===== src/rtl/mem_dump_tx_if.sv =====
// rtl/mem_dump_tx_if.sv - byte handshake between the dump serializer and the UART TX core
interface mem_dump_tx_if;
  logic [7:0] tx_data;
  logic       tx_start;
  logic       tx_done;

  modport master (output tx_data, output tx_start, input tx_done);
  modport slave  (input tx_data, input tx_start, output tx_done);
endinterface


===== src/rtl/mem_dump_tx.sv =====
// rtl/mem_dump_tx.sv - frames five snapshot words as header, 20 data bytes and XOR checksum for the UART
module mem_dump_tx #(
  parameter logic [7:0] HEADER = 8'hA5
) (
  input  logic        clk,
  input  logic        reset,
  input  logic        start,
  input  logic [31:0] memoria0,
  input  logic [31:0] memoria1,
  input  logic [31:0] memoria2,
  input  logic [31:0] memoria3,
  input  logic [31:0] memoria4,
  mem_dump_tx_if.master uart,
  output logic        busy,
  output logic        done
);

  localparam logic [1:0] IDLE   = 2'd0;
  localparam logic [1:0] SEND   = 2'd1;
  localparam logic [1:0] WAIT   = 2'd2;
  localparam logic [1:0] FINISH = 2'd3;

  localparam logic [4:0] LAST_DATA_IDX = 5'd20;
  localparam logic [4:0] CSUM_IDX      = 5'd21;

  logic [1:0]   state;
  logic [159:0] snapshot;
  logic [4:0]   idx;
  logic [7:0]   csum;
  logic [7:0]   data_q;

  logic [7:0]   data_bytes [20];
  logic [4:0]   next_idx;
  logic [4:0]   data_sel;
  logic [7:0]   next_byte;

  // Byte k of the snapshot (0..19) is word k/4, most significant byte first.
  always_comb begin
    for (int i = 0; i < 20; i++) begin
      data_bytes[i] = snapshot[159 - 8*i -: 8];
    end
  end

  // The checksum byte is selected only after SEND of byte 20 has folded it in.
  always_comb begin
    next_idx  = idx + 5'd1;
    data_sel  = next_idx - 5'd1;
    next_byte = csum;
    if (next_idx <= LAST_DATA_IDX) begin
      next_byte = data_bytes[data_sel];
    end
  end

  always_ff @(posedge clk or posedge reset) begin
    if (reset) begin
      state    <= IDLE;
      snapshot <= '0;
      idx      <= '0;
      csum     <= '0;
      data_q   <= '0;
    end else begin
      case (state)
        IDLE: begin
          if (start) begin
            snapshot <= {memoria0, memoria1, memoria2, memoria3, memoria4};
            idx      <= '0;
            csum     <= '0;
            data_q   <= HEADER;
            state    <= SEND;
          end
        end
        SEND: begin
          if (idx != 5'd0 && idx <= LAST_DATA_IDX) begin
            csum <= csum ^ data_q;
          end
          state <= WAIT;
        end
        WAIT: begin
          if (uart.tx_done) begin
            if (idx == CSUM_IDX) begin
              state <= FINISH;
            end else begin
              idx    <= next_idx;
              data_q <= next_byte;
              state  <= SEND;
            end
          end
        end
        FINISH: begin
          state <= IDLE;
        end
        default: begin
          state <= IDLE;
        end
      endcase
    end
  end

  assign uart.tx_data  = data_q;
  assign uart.tx_start = (state == SEND);
  assign busy          = (state != IDLE);
  assign done          = (state == FINISH);

endmodule


===== src/flat_wrapper.sv =====
// flat-port wrapper written by rule: the top's interface ports become plain ports
module mem_dump_tx_flat 
#(
  parameter logic [7:0] HEADER = 8'hA5
)
  (clk, reset, start, memoria0, memoria1, memoria2, memoria3, memoria4, busy, done, uart_tx_data, uart_tx_start, uart_tx_done);
  mem_dump_tx_if uart_i ();
  input  logic clk;
  input  logic reset;
  input  logic start;
  input  logic [31:0] memoria0;
  input  logic [31:0] memoria1;
  input  logic [31:0] memoria2;
  input  logic [31:0] memoria3;
  input  logic [31:0] memoria4;
  output logic busy;
  output logic done;
  output wire logic [$bits(uart_i.tx_data)-1:0] uart_tx_data;
  output wire logic [$bits(uart_i.tx_start)-1:0] uart_tx_start;
  input wire logic [$bits(uart_i.tx_done)-1:0] uart_tx_done;
  assign uart_tx_data = uart_i.tx_data;
  assign uart_tx_start = uart_i.tx_start;
  assign uart_i.tx_done = uart_tx_done;
  mem_dump_tx #(.HEADER(HEADER)) u_core (.clk(clk), .reset(reset), .start(start), .memoria0(memoria0), .memoria1(memoria1), .memoria2(memoria2), .memoria3(memoria3), .memoria4(memoria4), .uart(uart_i), .busy(busy), .done(done));
endmodule

===== config.mk =====
export PLATFORM = ihp-sg13g2
export DESIGN_NAME = mem_dump_tx_flat
export DESIGN_NICKNAME = d
export VERILOG_FILES = /design/src/rtl/mem_dump_tx_if.sv /design/src/rtl/mem_dump_tx.sv /design/src/flat_wrapper.sv
export SDC_FILE = /design/constraint.sdc
export NUM_CORES = 1
export LEC_CHECK = 0
export CAP_MARGIN = 15
export CELL_PAD_IN_SITES_DETAIL_PLACEMENT = 0
export CELL_PAD_IN_SITES_GLOBAL_PLACEMENT = 1
export CORE_ASPECT_RATIO = 1.25
export CORE_MARGIN = 30
export CORE_UTILIZATION = 50
export CTS_CLUSTER_DIAMETER = 100
export DETAILED_ROUTE_END_ITERATION = 8
export DONT_BUFFER_PORTS = 1
export GPL_TIMING_DRIVEN = 0
export PLACE_DENSITY_LB_ADDON = 0.1
export SLEW_MARGIN = 0
export SYNTH_ARGS = -nofsm -noshare
export SYNTH_HDL_FRONTEND = slang
export SYNTH_SLANG_ARGS = --single-unit

===== constraint.sdc =====
create_clock -name clk -period 11.3 [get_ports clk]
set_input_delay 1.13 -clock clk [delete_from_list [all_inputs] [get_ports clk]]
set_output_delay 1.13 -clock clk [all_outputs]
set_load 0.05 [all_outputs]

==> qor.txt, run 1 <==
Ant. Diodes: 0
Max-fanout violation count: 1
Well Taps: 0
Hold_buf cts: 0
Hold WS: 313 ps
Syn avg cell area: 26.5 um^2
Post-Place Setup Slack: 8360 ps
Global-route wire length before repair: 51100 um
Wire length on Metal2: 18800 um
VDD IR-drop max: 0.00105 V
Clock buffer depth: 3
Design Area, Final: 17800 um^2
Clock buffer count from CTS: 49
Dpl cell area: 16300 um^2
Rows: 52
Startpoint Class: input port
Metal3 wire len: 17300 um
Final cell count without fillers: 718
Yosys reg bits: 183
Skew-Pair Late Insertion Delay: 390 ps
Distinct cell type count after synthesis: 31
Share of layout cells above drive strength 1: 15.6%
DRC Markers: 0
Syn Inst Count: 595
Fin nets: 875
Total gr overflow: 0
Metal4 WL post-DR: 223 um
Count leader, synth: mux2_1
I/O pins: 175
Root buffer cell: buf_8
Clk slew on worst S/H paths: 30 ps
Slew headroom: 75.9%
Minimum clock period: 2530 ps
Tot Pwr: 2.78 mW
Worst Path Arrival: 2780 ps
Syn-to-layout area delta: 12.8%
Post-layout util: 57.2%
Post-placement cell count: 660
Synth top cells by count: mux2_1 (189), dfrbpq_1 (183), mux4_1 (28), buf_8 (19), nand2b_1 (15)
Initial DRC count: 217
Synth area leader: dfrbpq_1
Synthesized area: 15800 um^2
Largest net degree at the start of global routing: 17
Initial antenna violation count: 0
Final worst setup slack: 8770 ps
Max_cap viols: 0
Final worst-path cycle share: 22.4%
GPL Wtd Cong: 0.566
Detailed placement HPWL: 29400 um
Post-synth top area share: 56.8%
Ys flop type: dfrbpq_1
Worst-margin pin slew: 605 ps
Final-report setup violation count: 0
Req. time, crit path: 11540 ps
Setup Fix Bufs, Post-CTS: 0
Cts repair resizes: 0
Input/output buffers: 0
Post-Route WL: 36300 um
PD cells: 156 nW/um^2
Setup Crit Path Kind: in -> reg
DR pass1 iterations: 4
Sinks on Clock Net: 183
Fin Setup TNS: 0 ps
Final ANT Viol Nets: 0
Final hold vios: 0
Failing checks: max-fanout violations
Largest cells by area after synthesis: dfrbpq_1 (57%), mux2_1 (22%), mux4_1 (6.8%)
Critical path fanouts, max: 8
Die Wd: 219 um
Worst Setup End Kind: flip-flop
Vias: 5133
Fmax: 395 MHz
Net count after synthesis: 759
Status: finished with violations
Worst hold path type: reg -> reg
Tot GR Track Use: 8.54%
TritonCTS clock tree: built
Vias in the first global route: 5833
H-tree levels: 5
Sequential share of the synthesized area: 56.8%
Fin. max-slew vios: 0
Yosys warning count: 1
Die Ht: 259 um
Leak Pwr: 978 nW
RSZ-0062 raised after global routing: false
DR vias/cell: 7.15
Clk_skew: 26.3 ps
Drt wl/cell: 50.5 um
Initial core utilization: 50.7%
Core ar.: 31100 um^2
Fillers: 1529
Die Area: 56600 um^2
cell type report:
class,count,area [um^2],area share (%)
buffer,40,749,4.21
clock buffer,49,1500,8.45
clock inverter,9,49.0,0.275
inverter,13,70.8,0.397
multi-input combinational,359,6000,33.7
sequential,183,8960,50.3
timing repair buffer,65,472,2.65
worst max-delay path, cell delays in order:
cell	delay, ps
inv_1	20
nor2_1	60
buf_4	120
buf_1	220
buf_8	140
buf_1	290
buf_8	170
buf_1	360
mux2_1	250
placed cells by master (no fill, tap or decap), drive strengths merged:
cell,instances
and4,1
mux4,28
nor3,8
or3,1
nand4,6
nand3,10
nor2,22
and2,3
nor2b,5
mux2,189
inv,22
a22oi,12
o21ai,14
dfrbpq,183
a21oi,7
xnor2,10
or4,2
nand2b,15
nand2,14
buf,154
a221oi,8
or2,2
xor2,2
registers in the layout, indices dropped and copies added (netlist names):
name,count
u_core.data_bytes,160
u_core.state,2
u_core.uart.tx_data,8
u_core.csum,8
u_core.idx,5
metal layers:
layer,up-vias,share of wire (%),global-route usage (%)
Metal1,2598,-,-
Metal2,2507,52,20.4
Metal3,28,48,14.4
Metal4,0,0.61,0
Metal5,-,0,0
cell families after synthesis:
kind of cell / count (synthesis) / share of synthesized area (%)
AOI/OAI and AO/OA: 41 / 2.84
DFF: 183 / 56.8
muxes: 217 / 28.5
xor gates and xnor gates: 12 / 1.10
buffers and inverters: 53 / 5.20
and+or+nand+nor: 89 / 5.59
final timing paths:
| check | start | to | slack, ps | depth (start not counted) |
|---|---|---|---|---|
| setup / recovery | start | u_core.data_bytes[35] | 8770 | 9 |
| setup reg to reg | u_core.state[1] | u_core.data_bytes[35] | 9010 | 9 |
| min in group asynchronous | reset | u_core.data_bytes[43] | 1250 | 3 |
| hold reg to reg | u_core.data_bytes[106] | u_core.data_bytes[106] | 310 | 1 |
| max in group asynchronous | reset | u_core.data_bytes[4] | 9320 | 6 |
| hold / removal | u_core.data_bytes[106] | u_core.data_bytes[106] | 310 | 1 |
power breakdown:
part	switching [mW]	internal (mW)
clock network	0.206	0.423
logic	0.287	0.437
registers	0.123	1.30
total	0.616	2.16
No activity file was read; power rests on OpenSTA's default activity.
==> inputs of run 2 (changes only) <==
Settings changed: CORE_UTILIZATION 50 to 47.
Clock period 11.3 ns to 2.22 ns, I/O delays scaled along.
==> run 2 against run 1 <==
  * Critical endpoint is now u_core.uart.tx_data[6]
  * Non-clock buffer count grew 161
  * Clock power grew to 5.1 times the previous value
  * Largest cell class unchanged
  * Combinational power rose to 5.4 times the previous value
  * Critical path depth down 1
  * Routed wire length increased by 6.6%
  * Register-to-register slack got worse by 8800 ps
  * Critical path type is now reg -> reg
  * Via count increased by 13%
  * Sequential cell count is the same
  * Setup slack worse by 8600 ps
  * Clock skew shrank 3.7 ps
  * Hold slack worse by 270 ps
  * Die area up 4.7%
  * The run still ends with max-fanout violations unresolved
==> qor.txt, run 2 (same netlist as run 1, synthesis figures left out) <==
Sw frac: 22.3% (+0.14 points)
Die Area: 59300 um^2 (+4.7%)
Clk_skew: 22.6 ps (-3.68 ps)
Syn-to-layout area delta: 29.5%
Setup crit start: u_core.idx[0]
Share of layout cells above drive strength 1: 13.1% (-2.5 points)
DR vias/cell: 6.62 (-7.4%)
Fin. max-slew vios: 0 (unchanged)
Minimum clock period: 2040 ps
Setup Crit Path Kind: reg -> reg
Comb pwr share: 27.1% (+1.0 points)
Input/output buffers: 0 (unchanged)
Fin Setup TNS: 0 ps (unchanged)
Rows: 54 (+3.8%)
Crit path buf inv count: 4 (-3)
Max-fanout violation count: 1 (unchanged)
RSZ-0062 raised after global routing: false
Worst Path Arrival: 2300 ps (-480 ps)
Tot GR Track Use: 8.59% (+0.046 points)
Critical R2R Launch: u_core.idx[0]
Top cell by count, worst path: buf_1
Hold path cells: 2 (+1)
Clk slew on worst S/H paths: 30 ps (about the same)
Post-Place Setup Slack: -32.9 ps (-8400 ps)
Die Ht: 265 um (+2.4%)
Clock buffer depth: 3 (unchanged)
Post-Route WL: 38700 um (+6.6%)
Metal4 WL post-DR: 820 um (+270%)
Wire length on Metal2: 20500 um (+9.2%)
Detailed placement HPWL: 29800 um (+1.3%)
Total gr overflow: 0 (unchanged)
Max_cap viols: 0 (unchanged)
Critical path fanouts, max: 8 (unchanged)
Vias: 5818 (+13%)
Final-report setup violation count: 0 (unchanged)
Clk pwr share: 22.3% (-0.4 points)
Startpoint Class: flip-flop
DR pass1 iterations: 4 (unchanged)
Post-layout util: 61.4% (+4.2 points)
Reg power frac: 50.6% (-0.7 points)
I/O pins: 175 (unchanged)
Failing checks: max-fanout violations
Commonest non-fill, non-tap cell in the layout: mux2_1
Worst path cell trace: buf_16, buf_1, buf_8, buf_1, mux4_1, mux2_1, a22oi_1, nand2_1
PD cells: 702 nW/um^2 (+350%)
Ant. Diodes: 0 (unchanged)
Worst path slowest cell: buf_1
Delay-heaviest family, CP: buffers and inverters
Initial DRC count: 269 (+24%)
Fin nets: 1036 (+18%)
Req. time, crit path: 2480 ps (-9060 ps)
Clock buffer count from CTS: 49 (unchanged)
Global-route wire length before repair: 55300 um (+8.3%)
Vias in the first global route: 6567 (+13%)
Final ANT Viol Nets: 0 (unchanged)
Hold Startpoint: uart_tx_done
Internal: 11.1 mW (+420%)
Drt wl/cell: 44.0 um (-13%)
Worst Setup End Kind: flip-flop
Worst hold path type: in -> reg
H-tree levels: 5 (unchanged)
DRC Markers: 0 (unchanged)
Status: finished with violations
Worst-margin pin slew: 583 ps (-21.8 ps)
Well Taps: 0 (unchanged)
Initial core utilization: 47.4% (-3.3 points)
Sinks on Clock Net: 183 (unchanged)
Net Switching: 3.20 mW (+420%)
Max stage delay on crit path: 390 ps (+30 ps)
Fmax: 491 MHz
Worst R2R Path Depth: 8 (-1)
Largest net degree at the start of global routing: 17 (unchanged)
Final hold vios: 0 (unchanged)
Final worst-path cycle share: 91.8%
Slew headroom: 76.7% (+0.87 points)
Die Wd: 224 um (+2.3%)
Commonest non-fill, non-tap cells in the layout: mux2_1 (189), dfrbpq_1 (183), dlygate4sd3_1 (161), buf_1 (64), buf_8 (52)
Root buffer cell: buf_8
TritonCTS clock tree: built
Core ar.: 33300 um^2 (+7.0%)
Initial antenna violation count: 0 (unchanged)
VDD IR-drop max: 0.00831 V (+690%)
Setup Fix Bufs, Post-CTS: 0 (unchanged)
Largest register FFs: 160 (unchanged)
Fillers: 1495 (-2.2%)
GPL Wtd Cong: 0.568 (+0.37%)
Final worst setup slack: 183 ps (-8580 ps)
Metal3 wire len: 17300 um (+0.38%)
Skew-Pair Late Insertion Delay: 390 ps (about the same)
Critical Path Stages: 8 (-1)
Leak Pwr: 1020 nW (+3.8%)
==> run 2: cell count changes in the layout (fill, tap and decap cells not counted), sizes merged <==
cell | before | now
dlygate4sd3 | 0 | 161
==> run 2: what timing repair did <==
item,4_1_cts,5_1_grt
endpoints found under the hold margin,160,17
hold buffers,144,17
resized for setup,1,1
endpoints found under the setup margin,8,52
==> run 2: layout make-up <==
cell class	count	area (um^2)	share of cell area, %
buffer	40	749	3.67
clock buffer	49	1500	7.36
clock inverter	9	49.0	0.240
inverter	13	72.6	0.355
multi-input combinational	359	6000	29.3
sequential	183	8960	43.8
timing repair buffer	226	3100	15.2
==> run 2: layer usage <==
layer / vias up / GRT usage [%] / share of wire [%]
Metal1: 2923 / - / -
Metal2: 2821 / 21.4 / 53
Metal3: 74 / 13.8 / 45
Metal4: 0 / 0.0812 / 2.1
Metal5: - / 0 / 0
==> run 2: stage by stage <==
| step | cell area, um^2 | hold slack (ps) | cells | power (mW) |
|---|---|---|---|---|
| after CTS | 20200 | -33.6 | 862 | 14.4 |
| after global placement | 15800 | 307 | 595 | 10.8 |
| final | 20400 | 44.4 | 879 | 14.3 |
| after global routing | 20400 | 36.6 | 879 | 14.9 |
| after detailed placement | 16300 | 307 | 660 | 11.0 |
| after floorplan | 15800 | 295 | 595 | 9.98 |
==> run 2: final timing paths <==
path	end	slack, ps
setup / recovery	u_core.uart.tx_data[6]	180
hold / removal	u_core.state[0]	40
setup reg to reg	u_core.uart.tx_data[6]	180
hold reg to reg	u_core.data_bytes[106]	310
max in group asynchronous	u_core.data_bytes[59]	1240
min in group asynchronous	u_core.data_bytes[36]	370
==> run 2: worst reg2reg max path, delay by kind of cell, from the launching register on <==
| family | cells | stage delay [ps] |
|---|---|---|
| compound gates | 1 | 180 |
| buf+inv | 4 | 880 |
| simple gates | 1 | 80 |
| mux | 2 | 550 |
| flops | 1 | 240 |
==> run 2: power groups by stage <==
stage / Combinational [mW] / Clock, mW / Sequential (mW)
finish: 3.89 / 3.20 / 7.25
floorplan: 2.90 / 0 / 7.09
CTS: 3.90 / 3.23 / 7.26
global placement: 3.53 / 0 / 7.26
global route: 4.17 / 3.38 / 7.36
detailed placement: 3.71 / 0 / 7.29
==> inputs of run 3 (changes only) <==
Settings changed: CORE_UTILIZATION 47 to 49, CTS_BUF_LIST set to sg13g2_buf_2 sg13g2_buf_4 sg13g2_buf_8.
==> run 3 against run 2 <==
  * The flow still finishes with violations (max-fanout violations)
  * Via count shrank 10%
  * Clock-buffer cell count is the same
  * Critical path depth grew 1
  * Setup slack is essentially flat
  * Core utilization shrank 6.8 points
  * Routed wire length shrank 4.7%
  * Non-clock buffer count shrank 159
  * Largest cell class unchanged
  * Critical path type unchanged
==> qor.txt, run 3 (same netlist as run 1, synthesis figures left out) <==
Max-fanout violation count: 1 (unchanged)
Metal4 global-route usage: 0% (-0.081 points)
Fmax: 491 MHz (about the same)
Final worst setup slack: 183 ps (+0.0610 ps)
GPL Wtd Cong: 0.544 (-4.2%)
Sinks on Clock Net: 183 (unchanged)
Leak Pwr: 1050 nW (+3.1%)
Detailed placement HPWL: 29700 um (-0.43%)
Metal3 Resource Use GR: 14.2% (+0.43 points)
DRC Markers: 0 (unchanged)
Initial core utilization: 49.3% (+1.9 points)
Largest register FFs: 160 (unchanged)
Final cell count without fillers: 720 (-18%)
Status: finished with violations
I/O pins: 175 (unchanged)
Final hold vios: 0 (unchanged)
Setup crit start: u_core.state[1]
Multi-input gate area: 6000 um^2 (unchanged)
Largest net degree at the start of global routing: 17 (unchanged)
Setup Fix Bufs, Post-CTS: 0 (unchanged)
Commonest non-fill, non-tap cells in the layout: mux2_1 (189), dfrbpq_1 (183), buf_8 (68), buf_1 (66), mux4_1 (28)
Final-report setup violation count: 0 (unchanged)
Post-placement cell count: 662 (+0.30%)
RSZ-0062 raised after global routing: false
Clk_skew: 4.60 ps (-18.0 ps)
Cts repair resizes: 2 (+1)
Clock buffer depth: 3 (unchanged)
Critical path fanouts, max: 8 (unchanged)
Register area: 8960 um^2 (unchanged)
Root buffer cell: buf_8
Die Area: 57500 um^2 (-3.1%)
Startpoint Class: flip-flop
Fin nets: 877 (-15%)
Tot GR Track Use: 8.48% (-0.10 points)
Fillers: 1613 (+7.9%)
VDD IR-drop max: 0.00732 V (-12%)
Die Ht: 261 um (-1.6%)
DR vias/cell: 7.27 (+9.8%)
Vias in the first global route: 5944 (-9.5%)
Total gr overflow: 0 (unchanged)
Final ANT Viol Nets: 0 (unchanged)
Worst Path Arrival: 2230 ps (-70 ps)
Worst-margin pin slew: 610 ps (+27.0 ps)
DR pass1 iterations: 4 (unchanged)
Initial DRC count: 176 (-35%)
Post-Route WL: 36800 um (-4.7%)
Well Taps: 0 (unchanged)
Hold_buf cts: 0 (-100%)
Post-Place Setup Slack: -76.8 ps (-43.8 ps)
Syn-to-layout area delta: 10.7%
Setup Crit Path Kind: reg -> reg
Critical R2R Launch: u_core.state[1]
Commonest non-fill, non-tap cell in the layout: mux2_1
PD cells: 774 nW/um^2 (+10%)
Minimum clock period: 2040 ps (-0.0610 ps)
Rows: 53 (-1.9%)
Ant. Diodes: 0 (unchanged)
Tot Pwr: 13.5 mW (-5.7%)
Failing checks: max-fanout violations
Die Wd: 221 um (-1.5%)
Share of layout cells above drive strength 1: 16.0% (+2.9 points)
Hold Startpoint: memoria2[25]
Skew-Pair Late Insertion Delay: 310 ps (-80 ps)
Fin. max-slew vios: 0 (unchanged)
Max_cap viols: 0 (unchanged)
Input/output buffers: 0 (unchanged)
Clk slew on worst S/H paths: 30 ps (about the same)
Vias: 5232 (-10%)
Most Used Layer, Global Route: Metal2
Clock buffer count from CTS: 49 (unchanged)
Hold path cells: 1 (-1)
Global-route wire length before repair: 51700 um (-6.6%)
Worst Setup End Kind: flip-flop
Final worst-path cycle share: 91.8% (about the same)
Metal2 Track Usage GR: 20.3% (-1.1 points)
TritonCTS clock tree: built
Worst R2R Path Depth: 9 (+1)
Core ar.: 32000 um^2 (-3.9%)
Drt wl/cell: 51.2 um (+16%)
Req. time, crit path: 2410 ps (-70 ps)
Initial antenna violation count: 0 (unchanged)
Worst hold path type: in -> reg
H-tree levels: 5 (unchanged)
Slew headroom: 75.7% (-1.1 points)
[run 3: cell types whose count changed in the layout (fill, tap and decap cells not counted)]
| cell | before | now |
|---|---|---|
| dlygate4sd3_1 | 161 | 0 |
| buf_1 | 64 | 66 |
| buf_8 | 52 | 68 |
| buf_16 | 17 | 1 |
[run 3: report_power, final]
group / switching (mW) / total, mW / internal (mW)
Clock: 0.963 / 2.59 / 1.63
Sequential: 0.620 / 7.23 / 6.62
Combinational: 1.48 / 3.70 / 2.22
[run 3: per-stage QoR]
stage	hold WS, ps	setup TNS (ps)	utilization (%)	instance area (um^2)
3_3_place_gp	306	-51410	49.3	15800
3_5_place_dp	309	-510	50.8	16300
5_1_grt	6.93	0	54.6	17500
6_report	39.8	0	54.6	17500
4_1_cts	18.0	0	54.6	17500
2_1_floorplan	295	0	-	15800
[run 3: layer usage]
metal / part of all wire (%) / wire, um
Metal2: 51 / 19000
Metal3: 47 / 17200
Metal4: 1.8 / 669
Metal5: 0 / 0
[run 3: layout make-up]
cell class	instances	area share, %
buffer	40	4.29
timing repair buffer	67	2.80
clock buffer	49	6.61
inverter	13	0.415
multi-input combinational	359	34.3
sequential	183	51.3
clock inverter	9	0.280
[run 3: critical path: stages, from the launching register on]
cell	delay (ps)
dfrbpq_1	210
or2_1	270
nor2_1	110
buf_4	120
buf_1	210
buf_8	140
buf_2	190
buf_8	130
buf_1	290
mux2_1	240
[run 3: final timing paths]
check / slack [ps] / to
worst max-delay path: 180 / u_core.data_bytes[15]
worst min-delay path: 40 / u_core.data_bytes[89]
worst max register to register: 180 / u_core.data_bytes[15]
worst min register to register: 310 / u_core.data_bytes[133]
max in group asynchronous: 960 / u_core.data_bytes[130]
min in group asynchronous: 500 / u_core.data_bytes[63]
